==> src/rtl/ex_mem_pipe_reg.sv <==
// ---------------------------------------------------------------------------
// ex_mem_pipe_reg
// EX->MEM pipeline register with ready/valid handshakes on both sides and a
// two-entry (main + skid) buffer. in_ready comes from registered state only,
// so a MEM-side stall never forms a combinational path back into EX.
//
// Ports
//   clk                       rising-edge clock
//   rst                       synchronous, active-low reset
//   flush                     synchronous squash of all held entries
//   in_valid / in_ready       EX-side handshake
//   WB_EN_in, MEM_R_EN_in,
//   MEM_W_EN_in               control bits from EX
//   ALU_Res_in, Val_Rm_in     ALU result / address and store data
//   Dest_in                   destination register index
//   out_valid / out_ready     MEM-side handshake
//   WB_EN, MEM_R_EN, MEM_W_EN control bits of the head entry, forced to 0
//                             when out_valid is 0
//   ALU_Res, Val_Rm, Dest     payload of the head (main) entry
//   occupancy                 number of held entries (0, 1 or 2)
// ---------------------------------------------------------------------------
module ex_mem_pipe_reg #(
  parameter int DATA_LEN             = 32,
  parameter int ADDRESS_LEN_REG_FILE = 4
) (
  input  logic                            clk,
  input  logic                            rst,
  input  logic                            flush,
  input  logic                            in_valid,
  output logic                            in_ready,
  input  logic                            WB_EN_in,
  input  logic                            MEM_R_EN_in,
  input  logic                            MEM_W_EN_in,
  input  logic [DATA_LEN-1:0]             ALU_Res_in,
  input  logic [DATA_LEN-1:0]             Val_Rm_in,
  input  logic [ADDRESS_LEN_REG_FILE-1:0] Dest_in,
  output logic                            out_valid,
  input  logic                            out_ready,
  output logic                            WB_EN,
  output logic                            MEM_R_EN,
  output logic                            MEM_W_EN,
  output logic [DATA_LEN-1:0]             ALU_Res,
  output logic [DATA_LEN-1:0]             Val_Rm,
  output logic [ADDRESS_LEN_REG_FILE-1:0] Dest,
  output logic [1:0]                      occupancy
);

  // One buffered instruction: control bits followed by payload.
  typedef struct packed {
    logic                            wb_en;
    logic                            mem_r_en;
    logic                            mem_w_en;
    logic [DATA_LEN-1:0]             alu_res;
    logic [DATA_LEN-1:0]             val_rm;
    logic [ADDRESS_LEN_REG_FILE-1:0] dest;
  } entry_t;

  // Validity of main/skid is carried entirely by the state encoding.
  typedef enum logic [1:0] {
    ST_EMPTY = 2'd0,
    ST_FULL  = 2'd1,
    ST_SKID  = 2'd2
  } state_t;

  // Squash helper: keeps payload, drops control bits so a stale entry can
  // never write memory or the register file.
  function automatic entry_t clr_ctrl(input entry_t e);
    entry_t r;
    r          = e;
    r.wb_en    = 1'b0;
    r.mem_r_en = 1'b0;
    r.mem_w_en = 1'b0;
    return r;
  endfunction

  state_t r_state;
  entry_t r_main;
  entry_t r_skid;
  entry_t w_in;
  logic   w_acc;
  logic   w_drn;

  assign w_in = '{wb_en:    WB_EN_in,
                  mem_r_en: MEM_R_EN_in,
                  mem_w_en: MEM_W_EN_in,
                  alu_res:  ALU_Res_in,
                  val_rm:   Val_Rm_in,
                  dest:     Dest_in};

  assign in_ready  = (r_state != ST_SKID);
  assign out_valid = (r_state != ST_EMPTY);
  assign w_acc     = in_valid & in_ready;
  assign w_drn     = out_valid & out_ready;

  // Head-entry outputs; control bits are qualified so bubbles are inert.
  assign WB_EN    = r_main.wb_en    & out_valid;
  assign MEM_R_EN = r_main.mem_r_en & out_valid;
  assign MEM_W_EN = r_main.mem_w_en & out_valid;
  assign ALU_Res  = r_main.alu_res;
  assign Val_Rm   = r_main.val_rm;
  assign Dest     = r_main.dest;

  // Occupancy decode from the registered state.
  always_comb begin
    occupancy = 2'd0;
    case (r_state)
      ST_EMPTY: occupancy = 2'd0;
      ST_FULL:  occupancy = 2'd1;
      ST_SKID:  occupancy = 2'd2;
      default:  occupancy = 2'd0;
    endcase
  end

  // Buffer FSM: reset beats flush, flush beats any handshake.
  always_ff @(posedge clk) begin
    if (!rst) begin
      r_state <= ST_EMPTY;
      r_main  <= '0;
      r_skid  <= '0;
    end else if (flush) begin
      // A same-cycle accept is discarded; a same-cycle drain already
      // completed on the MEM side and is simply not re-presented.
      r_state <= ST_EMPTY;
      r_main  <= clr_ctrl(r_main);
      r_skid  <= clr_ctrl(r_skid);
    end else begin
      case (r_state)
        ST_EMPTY: begin
          if (w_acc) begin
            r_main  <= w_in;
            r_state <= ST_FULL;
          end else begin
            r_state <= ST_EMPTY;
          end
        end
        ST_FULL: begin
          if (w_acc && w_drn) begin
            r_main  <= w_in;
            r_state <= ST_FULL;
          end else if (w_acc) begin
            // MEM stalled: park the younger instruction behind main.
            r_skid  <= w_in;
            r_state <= ST_SKID;
          end else if (w_drn) begin
            r_state <= ST_EMPTY;
          end else begin
            r_state <= ST_FULL;
          end
        end
        ST_SKID: begin
          // in_ready is low here, so only a drain can move things.
          if (w_drn) begin
            r_main  <= r_skid;
            r_state <= ST_FULL;
          end else begin
            r_state <= ST_SKID;
          end
        end
        default: begin
          r_state <= ST_EMPTY;
        end
      endcase
    end
  end

endmodule

==> config.mk <==
export PLATFORM = ihp-sg13g2
export DESIGN_NAME = ex_mem_pipe_reg
export DESIGN_NICKNAME = d
export VERILOG_FILES = /design/src/rtl/ex_mem_pipe_reg.sv
export SDC_FILE = /design/constraint.sdc
export NUM_CORES = 1
export LEC_CHECK = 0
export BUFFER_PORTS_ARGS = -buffer_cell sg13g2_buf_4
export CAP_MARGIN = 0
export CORE_ASPECT_RATIO = 0.5
export CORE_MARGIN = 22
export CORE_UTILIZATION = 30
export CTS_BUF_LIST = sg13g2_buf_16
export DETAILED_ROUTE_END_ITERATION = 12
export PLACE_DENSITY = 0.51
export SYNTH_ARGS = -nofsm -noshare
export SYNTH_HDL_FRONTEND = slang
export SYNTH_SLANG_ARGS = --single-unit
==> constraint.sdc <==
create_clock -name clk -period 1.7 [get_ports clk]
set_input_delay 0.17 -clock clk [delete_from_list [all_inputs] [get_ports clk]]
set_output_delay 0.17 -clock clk [all_outputs]
set_load 0.05 [all_outputs]
==> results.md, run 1 <==
- Clock Pin Slew Worst Setup and Hold Paths: approximately 20 ps
- Largest net degree at the start of global routing: 17
- Reg2reg start: r_state[1]
- Core area: about 45,000 µm²
- Worst Path Required: roughly 1900 ps
- Setup bufs post-CTS: 0
- Hold path endpoint: r_skid[70]
- Cells along the critical path: nand3b_1 > nor3_2 > buf_2 > buf_1 > mux2_1 > and2_1
- H-Tree Depth: 5
- Max Cap Viol: 0
- Synth warn: 1
- Syn avg cell area: 18.8 µm²
- Final instance area: 18,800 µm²
- Placement row count: 39
- Slowest cell on crit path: nand3b_1
- GPL Wtd Cong: between 0.4 and 0.5
- Slowest stage delay, CP: between 200 and 300 ps
- Area of the mapped netlist: between 10,000 and 15,000 µm²
- Clock Latency Late Sink: roughly 300 ps
- Leak pwr: about 1800 nW
- R2R depth: 6
- Outcome: complete, but fails checks
- Worst setup margin: 218 ps
- Hold Crit Class: primary input to register
- Fmax: between 0.6 and 0.7 GHz
- Clock root buffer: buf_16
- Fin. Hold Viols: 0
- Diodes inserted: 0
- Dpl hpwl: 22.9 mm
- Total power per unit cell area: around 590 nW/µm²
- WL Metal4: 70 µm
- Ports: about 150
- Die X: roughly 350 µm
- DR WL/cell: roughly 27 µm
- Buffers & Inverters on Critical Path: 2
- Commonest non-fill, non-tap cells in the layout: 152 x buf_4, 144 x dfrbpq_1, 144 x tiehi, 139 x mux2_1, 93 x buf_1
- Final setup violating endpoints: 0
- Number of global-route vias before repair: roughly 6,200
- DR vias/cell: between 5 and 6
- CP delay by family, top: simple AND/OR/NAND/NOR gates
- Die height: between 150 and 200 µm
- Area Growth Syn to Fin: 35.8%
- R2r endpoint: r_skid[41]
- CTS sink count: 144
- Initial DRC count: between 150 and 200
- DP Area: 16,500 µm²
- Metal3 WL: roughly 11 mm
- RSZ-0062 raised after global routing: false
- FF-to-FF setup slack: between 200 and 250 ps
- Worst Setup End Kind: register
- Initial antenna violation count: 0
- Initial DRT Pass Iterations: 4
- DRT antenna net count: 0
- Setup tns final: 0 ps
- Total track usage: 0.0561
- HP Start: WB_EN_in
- Worst slack, placed: ~180 ps
- Distinct cell type count after synthesis: 22
- Final worst path period share: 0.872
- Register bit total from synthesis: 144
- Post-synthesis instance total: between 700 and 800
- Post-CTS sizing: 0
- Post-route minimum period: approximately 1500 ps
- Via Count: about 5,600
- CTS tree: done
- Share of cells above drive strength 1: 0.201
- Most common cell after layout, fill and taps aside: buf_4
- Slew at the pin closest to its max-slew limit: 250 ps
- Routed Metal2 length: roughly 17 mm
- CP Data Arrival Time: approximately 1700 ps
- Max clock buf depth: 3
- Crit-path max FO: 8
- Sequential area share after synthesis: 0.510
- DR DRC count: 0
- Port bufs: 150
- # hold bufs at CTS: 0
- Final WL: between 20 and 30 mm
- Worst setup SP type: register
- Final Skew: 15.3 ps
- Nets@finish: between 1,000 and 1,500
- CTS Buf Count: 49
- Failing checks: max-fanout violations
- Fin. max-slew vios: 0
- Max rail drop VDD: ~21 mV
- # Taps: 0
- Initial Utilization: 0.309
- Rel. slew slack: 0.900
- Global-route wire length before repair: roughly 44 mm
- GRT overflow: 0
- Max-fanout violation count: 1
- Die area: just under 70,000 µm²
- Final hold slack: roughly 62 ps
- Critical path type: register to register
- Worst hold stages: 3
-- worst max-delay path by stage --
stage | depth (start not counted) | endpoint | slack, ps | start
finish | 6 | r_skid[41] | 220 | r_state[1]
global route | 7 | Val_Rm[22] | 20 | r_state[1]
CTS | 7 | ALU_Res[26] | 160 | r_state[1]
detailed placement | 7 | ALU_Res[26] | 180 | r_state[1]
global placement | 7 | Val_Rm[22] | 220 | r_state[1]
floorplan | 9 | r_skid[47] | 560 | r_state[1]
-- logic make-up after synthesis --
| logic type | after synthesis | share of synthesized area |
|---|---|---|
| other | 1 | 0.000525 |
| muxes | 139 | 0.182 |
| DFF | 144 | 0.510 |
| AOI/OAI and AO/OA | 78 | 0.0517 |
| buffers and inverters | 138 | 0.101 |
| and+or+nand+nor | 235 | 0.154 |
-- worst min-delay path: cells and delay by family --
family | cells | cell delay [ps]
and+or+nand+nor | 1 | 30
buffers and inverters | 1 | 60
AOI/OAI and AO/OA | 1 | 50
-- routing by layer --
metal | up-vias | global-route usage | share of wire
Metal2 | 2438 | 0.149 | 0.61
Metal1 | 3101 | - | -
Metal5 | - | 0 | 0
Metal4 | 0 | 0 | 0.0025
Metal3 | 23 | 0.0828 | 0.39
-- synthesized netlist by cell type, drive strengths merged --
library cell	count	share of area
nor2b	8	0.0055
nor3	5	0.0038
nand4	68	0.054
nand2b	3	0.0020
buf	135	0.10
and2	70	0.046
nor2	5	0.0026
nand3b	2	0.0018
dfrbpq	144	0.51
tiehi	1	0.00052
nand2	74	0.039
a21o	2	0.0018
a21oi	4	0.0026
inv	3	0.0012
o21ai	72	0.047
mux2	139	0.18
-- area by class of cell --
type                    instances  area, µm²
fillers                      2713      25900
flip-flops and latches        144       7050
multi-input cells             452       5370
repair buffers                256       2980
clock buffers                  49       2220
tie cells                     144       1050
clock inverters                16       87.1
inverters                       3       16.3
-- where the power goes --
part	internal (mW)	total, mW	switching, mW
clock	4.20	5.66	1.47
sequential	4.72	4.76	0.0367
combinational	0.290	0.692	0.401
total	9.21	11.1	1.90
-- stage by stage --
stage           util  power, mW  instances
2_1_floorplan      -       5.22        878
3_3_place_gp   0.368       5.48        999
3_5_place_dp   0.368       5.49        999
4_1_cts        0.420       11.2       1064
5_1_grt        0.420       11.4       1064
6_report       0.420       11.1       1064
-- registers in the layout, indices dropped and copies added (netlist names) --
signal and flops:
r_state 2, r_main 3, Dest 4, Val_Rm 32
r_skid 71, ALU_Res 32
Note: power is estimated with default switching activity, not from simulation.
==> run 2, diff against run 1 <==
--- a/config.mk
+++ b/config.mk
@@ -9,10 +9,11 @@
 export CAP_MARGIN = 0
 export CORE_ASPECT_RATIO = 0.5
 export CORE_MARGIN = 22
-export CORE_UTILIZATION = 30
+export CORE_UTILIZATION = 60
 export CTS_BUF_LIST = sg13g2_buf_16
 export DETAILED_ROUTE_END_ITERATION = 12
-export PLACE_DENSITY = 0.51
+export PLACE_DENSITY = 0.95
 export SYNTH_ARGS = -nofsm -noshare
 export SYNTH_HDL_FRONTEND = slang
 export SYNTH_SLANG_ARGS = --single-unit
+export TNS_END_PERCENT = 1
==> results.md, run 2 (synthesis results as in run 1) <==
- GPL Wtd Cong: 0.496 (was 0.494)
- CTS Buf Count: 49 (unchanged)
- Area Growth Syn to Fin: 35.7% (was 35.8%)
- DR DRC count: 0 (unchanged)
- Port bufs: 150 (unchanged)
- CTS sink count: 144 (unchanged)
- Fmax: 0.609 GHz (was 0.675 GHz)
- Nets@finish: 1,118 (was 1,126)
- Commonest non-fill, non-tap cells in the layout: 153 x buf_4, 144 x dfrbpq_1, 144 x tiehi, 139 x mux2_1, 77 x buf_1 (was 152 x buf_4, 144 x dfrbpq_1, 144 x tiehi, 139 x mux2_1, 93 x buf_1)
- Via Count: 6,561 (was 5,562)
- Die height: 151 µm (was 196 µm)
- Setup tns final: 0 ps (unchanged)
- # Taps: 0 (unchanged)
- Crit-path max FO: 8 (unchanged)
- Total track usage: 0.110 (was 0.0561)
- Max Cap Viol: 0 (unchanged)
- Final setup violating endpoints: 0 (unchanged)
- Fin. Hold Viols: 0 (unchanged)
- Largest net degree at the start of global routing: 17 (unchanged)
- Final hold slack: 66.7 ps (was 62.1 ps)
- Failing checks: max-fanout violations (unchanged)
- Max rail drop VDD: 6.44 mV (was 20.8 mV)
- Setup bufs post-CTS: 0 (unchanged)
- Finished Layout Cells: 1,056 (was 1,064)
- Global-route wire length before repair: 49.9 mm (was 44.0 mm)
- Metal3 WL: 11.7 mm (was 11.1 mm)
- Cells along the critical path: nand2b_1 > o21ai_1 > buf_1 > buf_1 > nand4_1 > o21ai_1 (was nand3b_1 > nor3_2 > buf_2 > buf_1 > mux2_1 > and2_1)
- DR vias/cell: 6.21 (was 5.23)
- # fillers: 697 (was 2,713)
- Top reg by flops: r_skid (unchanged)
- Largest register FFs: 71 (unchanged)
- CP delay by family, top: buffers and inverters (was simple AND/OR/NAND/NOR gates)
- Slowest stage delay, CP: 310 ps (was 270 ps)
- Number of global-route vias before repair: 6,630 (was 6,230)
- Routed Metal2 length: 19.0 mm (was 17.4 mm)
- DR WL/cell: 31.2 µm (was 26.8 µm)
- Clock Pin Slew Worst Setup and Hold Paths: 20 ps (about the same)
- Max-fanout violation count: 1 (unchanged)
- Initial DRC count: 594 (was 184)
- Initial antenna violation count: 0 (unchanged)
- Dpl hpwl: 21.3 mm (was 22.9 mm)
- Die X: 259 µm (was 348 µm)
- Diodes inserted: 0 (unchanged)
- Post-route minimum period: 1640 ps (was 1480 ps)
- Hold Crit Class: primary input to register (unchanged)
- Most common cell after layout, fill and taps aside: buf_4 (unchanged)
- Clock root buffer: buf_16 (unchanged)
- DRT antenna net count: 0 (unchanged)
- Worst Path Required: 1840 ps (was 1880 ps)
- Die area: 39,100 µm² (was 68,100 µm²)
- # hold bufs at CTS: 0 (unchanged)
- Max clock buf depth: 3 (unchanged)
- Fin. max-slew vios: 0 (unchanged)
- Rel. slew slack: 0.866 (was 0.900)
- Placement row count: 28 (was 39)
- Initial Utilization: 0.609 (was 0.309)
- Inst Count DP: 991 (was 999)
- CP Data Arrival Time: 1780 ps (was 1660 ps)
- GRT overflow: 0 (unchanged)
- RSZ-0062 raised after global routing: false (unchanged)
- Ports: 151 (unchanged)
- Worst Setup End Kind: register (unchanged)
- Total power per unit cell area: 596 nW/µm² (was 592 nW/µm²)
- Initial DRT Pass Iterations: 4 (unchanged)
- Share of cells above drive strength 1: 0.210 (was 0.201)
- Final Skew: 5.05 ps (was 15.3 ps)
- Critical path type: register to register (unchanged)
- H-Tree Depth: 5 (unchanged)
- Final worst path period share: 0.966 (was 0.872)
- Leak pwr: 450 nW (was 1760 nW)
- Slowest cell on crit path: buf_1 (was nand3b_1)
- Outcome: complete, but fails checks (unchanged)
- Final WL: 33.0 mm (was 28.5 mm)
- Post-CTS sizing: 0 (unchanged)
- Worst setup SP type: register (unchanged)
- Buffers & Inverters on Critical Path: 2 (unchanged)
- Core area: 22,700 µm² (was 44,700 µm²)
- Clock Latency Late Sink: 280 ps (was 300 ps)
- Slew at the pin closest to its max-slew limit: 337 ps (was 250 ps)
- CTS tree: done (unchanged)
- WL Metal4: 2.28 mm (was 70 µm)
run 2: changes by cell type in the layout (fill, tap and decap cells not counted), sizes merged:
| cell | previous run | this run |
|---|---|---|
| buf | 305 | 297 |
run 2: cell type report:
class / instances / area (µm²) / area share
sequential: 144 / 7050 / 0.376
multi-input combinational: 452 / 5370 / 0.286
timing repair buffer: 248 / 2970 / 0.158
clock buffer: 49 / 2220 / 0.118
tie: 144 / 1050 / 0.0557
clock inverter: 16 / 87.1 / 0.00464
inverter: 3 / 16.3 / 0.000870
run 2: power breakdown:
group	total, mW	switching, mW	internal (mW)
registers	4.76	0.0400	4.72
logic	0.721	0.433	0.288
clock network	5.71	1.51	4.20
run 2: routing by layer:
metal / up-vias / track usage / part of all wire
Metal2: 3119 / 0.311 / 0.58
Metal4: 0 / 0.0124 / 0.069
Metal3: 350 / 0.138 / 0.35
Metal1: 3092 / - / -
Metal5: - / 0 / 0
run 2: worst reg2reg max path: cells and delay by family (launching register included):
kind	cells	stage delay, ps
buf+inv	2	550
compound gates	2	390
simple gates	2	330
flops	1	230
run 2: metrics by stage:
| step | total power [mW] | area, µm² | worst slack, ps | util |
|---|---|---|---|---|
| after global routing | 11.4 | 18800 | 5.09 | 0.826 |
| after detailed placement | 5.47 | 16500 | 198 | 0.725 |
| final | 11.2 | 18800 | 58.6 | 0.826 |
| after floorplan | 5.22 | 14900 | 557 | - |
| after global placement | 5.45 | 16500 | 288 | 0.725 |
| after CTS | 11.2 | 18800 | 139 | 0.826 |
run 2: path summary, 6_finish.rpt:
kind / startpoint / to / slack [ps] / depth (start not counted)
max: r_state[1] / ALU_Res[21] / 60 / 6
min: MEM_W_EN_in / r_skid[68] / 70 / 3
max reg2reg: r_state[1] / ALU_Res[21] / 60 / 6
min reg2reg: Val_Rm[2] / Val_Rm[2] / 290 / 2
==> run 3, diff against run 2 <==
==> constraint.sdc (replaced) <==
create_clock -name clk -period 1.97 [get_ports clk]
set_input_delay 0.197 -clock clk [delete_from_list [all_inputs] [get_ports clk]]
set_output_delay 0.197 -clock clk [all_outputs]
set_load 0.05 [all_outputs]
==> results.md, run 3 (synthesis results as in run 1) <==
- Dpl hpwl: 21.7 mm (was 21.3 mm)
- GPL Wtd Cong: 0.499 (was 0.496)
- Fin util: 0.821 (was 0.826)
- CP most frequent cell: o21ai_1
- Die X: 259 µm (unchanged)
- # Taps: 0 (unchanged)
- DR WL/cell: 32.7 µm (was 31.2 µm)
- Initial DRT Pass Iterations: 4 (unchanged)
- Setup bufs post-CTS: 0 (unchanged)
- CTS tree: done (unchanged)
- DRT antenna net count: 0 (unchanged)
- Post-route minimum period: 1780 ps (was 1640 ps)
- Area Growth Syn to Fin: 34.8% (was 35.7%)
- Largest register FFs: 71 (unchanged)
- Fin. max-slew vios: 0 (unchanged)
- Largest net degree at the start of global routing: 17 (unchanged)
- Commonest non-fill, non-tap cells in the layout: 150 x buf_4, 144 x dfrbpq_1, 144 x tiehi, 139 x mux2_1, 85 x buf_1 (was 153 x buf_4, 144 x dfrbpq_1, 144 x tiehi, 139 x mux2_1, 77 x buf_1)
- DR vias/cell: 6.38 (was 6.21)
- RSZ-0062 raised after global routing: false (unchanged)
- Post-CTS sizing: 0 (unchanged)
- Overall power: 9.68 mW (was 11.2 mW)
- Outcome: complete, but fails checks (unchanged)
- Total track usage: 0.114 (was 0.110)
- Clock root buffer: buf_16 (unchanged)
- Die area: 39,100 µm² (unchanged)
- Cells along the critical path: nand2b_1 > o21ai_1 > and2_1 > buf_2 > buf_1 > o21ai_1 (was nand2b_1 > o21ai_1 > buf_1 > buf_1 > nand4_1 > o21ai_1)
- Buffers & Inverters on Critical Path: 2 (unchanged)
- CTS sink count: 144 (unchanged)
- Slowest stage delay, CP: 410 ps (was 310 ps)
- Max Cap Viol: 0 (unchanged)
- Critical path type: register to register (unchanged)
- Fmax: 0.563 GHz (was 0.609 GHz)
- Leak pwr: 456 nW (was 450 nW)
- WL Metal4: 2.63 mm (was 2.28 mm)
- Routed Metal2 length: 19.5 mm (was 19.0 mm)
- Port bufs: 150 (unchanged)
- Final instance area: 18,600 µm² (was 18,800 µm²)
- Final worst path period share: 0.902 (was 0.966)
- Initial Utilization: 0.609 (unchanged)
- DR DRC count: 0 (unchanged)
- Finished Layout Cells: 1,049 (was 1,056)
- Global-route wire length before repair: 51.6 mm (was 49.9 mm)
- Share of cells above drive strength 1: 0.197 (was 0.210)
- Slew at the pin closest to its max-slew limit: 487 ps (was 337 ps)
- CTS Buf Count: 49 (unchanged)
- Max-fanout violation count: 1 (unchanged)
- Worst Setup End Kind: register (unchanged)
- Nets@finish: 1,111 (was 1,118)
- DP Area: 16,300 µm² (was 16,500 µm²)
- Clock Pin Slew Worst Setup and Hold Paths: 20 ps (about the same)
- Crit-path max FO: 8 (unchanged)
- CP Data Arrival Time: 1920 ps (was 1780 ps)
- Setup tns final: 0 ps (unchanged)
- GRT overflow: 0 (unchanged)
- Slowest cell on crit path: o21ai_1 (was buf_1)
- Final WL: 34.3 mm (was 33.0 mm)
- Placement row count: 28 (unchanged)
- Hold Crit Class: primary input to register (unchanged)
- Top reg by flops: r_skid (unchanged)
- Diodes inserted: 0 (unchanged)
- Final Skew: 9.20 ps (was 5.05 ps)
- Initial DRC count: 641 (was 594)
- Final setup violating endpoints: 0 (unchanged)
- H-Tree Depth: 5 (unchanged)
- Core area: 22,700 µm² (unchanged)
- Rel. slew slack: 0.806 (was 0.866)
- Initial antenna violation count: 0 (unchanged)
- Total power per unit cell area: 519 nW/µm² (was 596 nW/µm²)
- Worst setup SP type: register (unchanged)
- Fin. Hold Viols: 0 (unchanged)
- Number of global-route vias before repair: 6,742 (was 6,630)
- Inst Count DP: 984 (was 991)
- Max rail drop VDD: 5.31 mV (was 6.44 mV)
- # hold bufs at CTS: 0 (unchanged)
- Most common cell after layout, fill and taps aside: buf_4 (unchanged)
- Via Count: 6,690 (was 6,561)
- Ports: 151 (unchanged)
- Worst Path Required: 2120 ps (was 1840 ps)
- Failing checks: max-fanout violations (unchanged)
- Max clock buf depth: 3 (unchanged)
- Metal3 WL: 12.0 mm (was 11.7 mm)
- CP delay by family, top: compound AO/OA/AOI/OAI gates (was buffers and inverters)
- Clock Latency Late Sink: 290 ps (was 280 ps)
- Die height: 151 µm (unchanged)
## run 3: cell types whose count changed in the layout (fill, tap and decap cells not counted)
cell | before | now
buf_4 | 153 | 150
buf_1 | 77 | 85
buf_2 | 16 | 6
buf_8 | 2 | 0
## run 3: metrics by stage
stage	worst slack [ps]	hold slack (ps)
floorplan	827	270
global route	90.9	79.8
global placement	466	285
finish	193	110
CTS	225	93.5
detailed placement	325	290
## run 3: layer usage
metal,GRT usage,share of wire,vias to the layer above
Metal1,-,-,3071
Metal2,0.320,0.57,3224
Metal3,0.146,0.35,389
Metal4,0.0116,0.077,6
Metal5,0,0.0017,-
## run 3: cell type report
class                      instances  area [µm²]
fill                             681        4070
multi-input combinational        452        5370
timing repair buffer             241        2850
clock inverter                    16        87.1
clock buffer                      49        2220
tie                              144        1050
inverter                           3        16.3
sequential                       144        7050
## run 3: worst register-to-register path, stage delays in order (launching register included)
cell      delay (ps)
dfrbpq_1         240
nand2b_1         140
o21ai_1          410
and2_1           300
buf_2            190
buf_1            230
o21ai_1          140
## run 3: report_power, final
| part | switching [mW] | total, mW | internal, mW |
|---|---|---|---|
| clock | 1.32 | 4.95 | 3.62 |
| combinational | 0.378 | 0.622 | 0.244 |
| sequential | 0.0371 | 4.11 | 4.07 |
## run 3: path summary, 6_finish.rpt
path	startpoint	endpoint	slack, ps	depth (start not counted)
max	r_state[1]	ALU_Res[18]	190	6
min	MEM_W_EN_in	r_skid[68]	110	3
max reg2reg	r_state[1]	ALU_Res[18]	190	6
min reg2reg	Val_Rm[25]	Val_Rm[25]	300	2
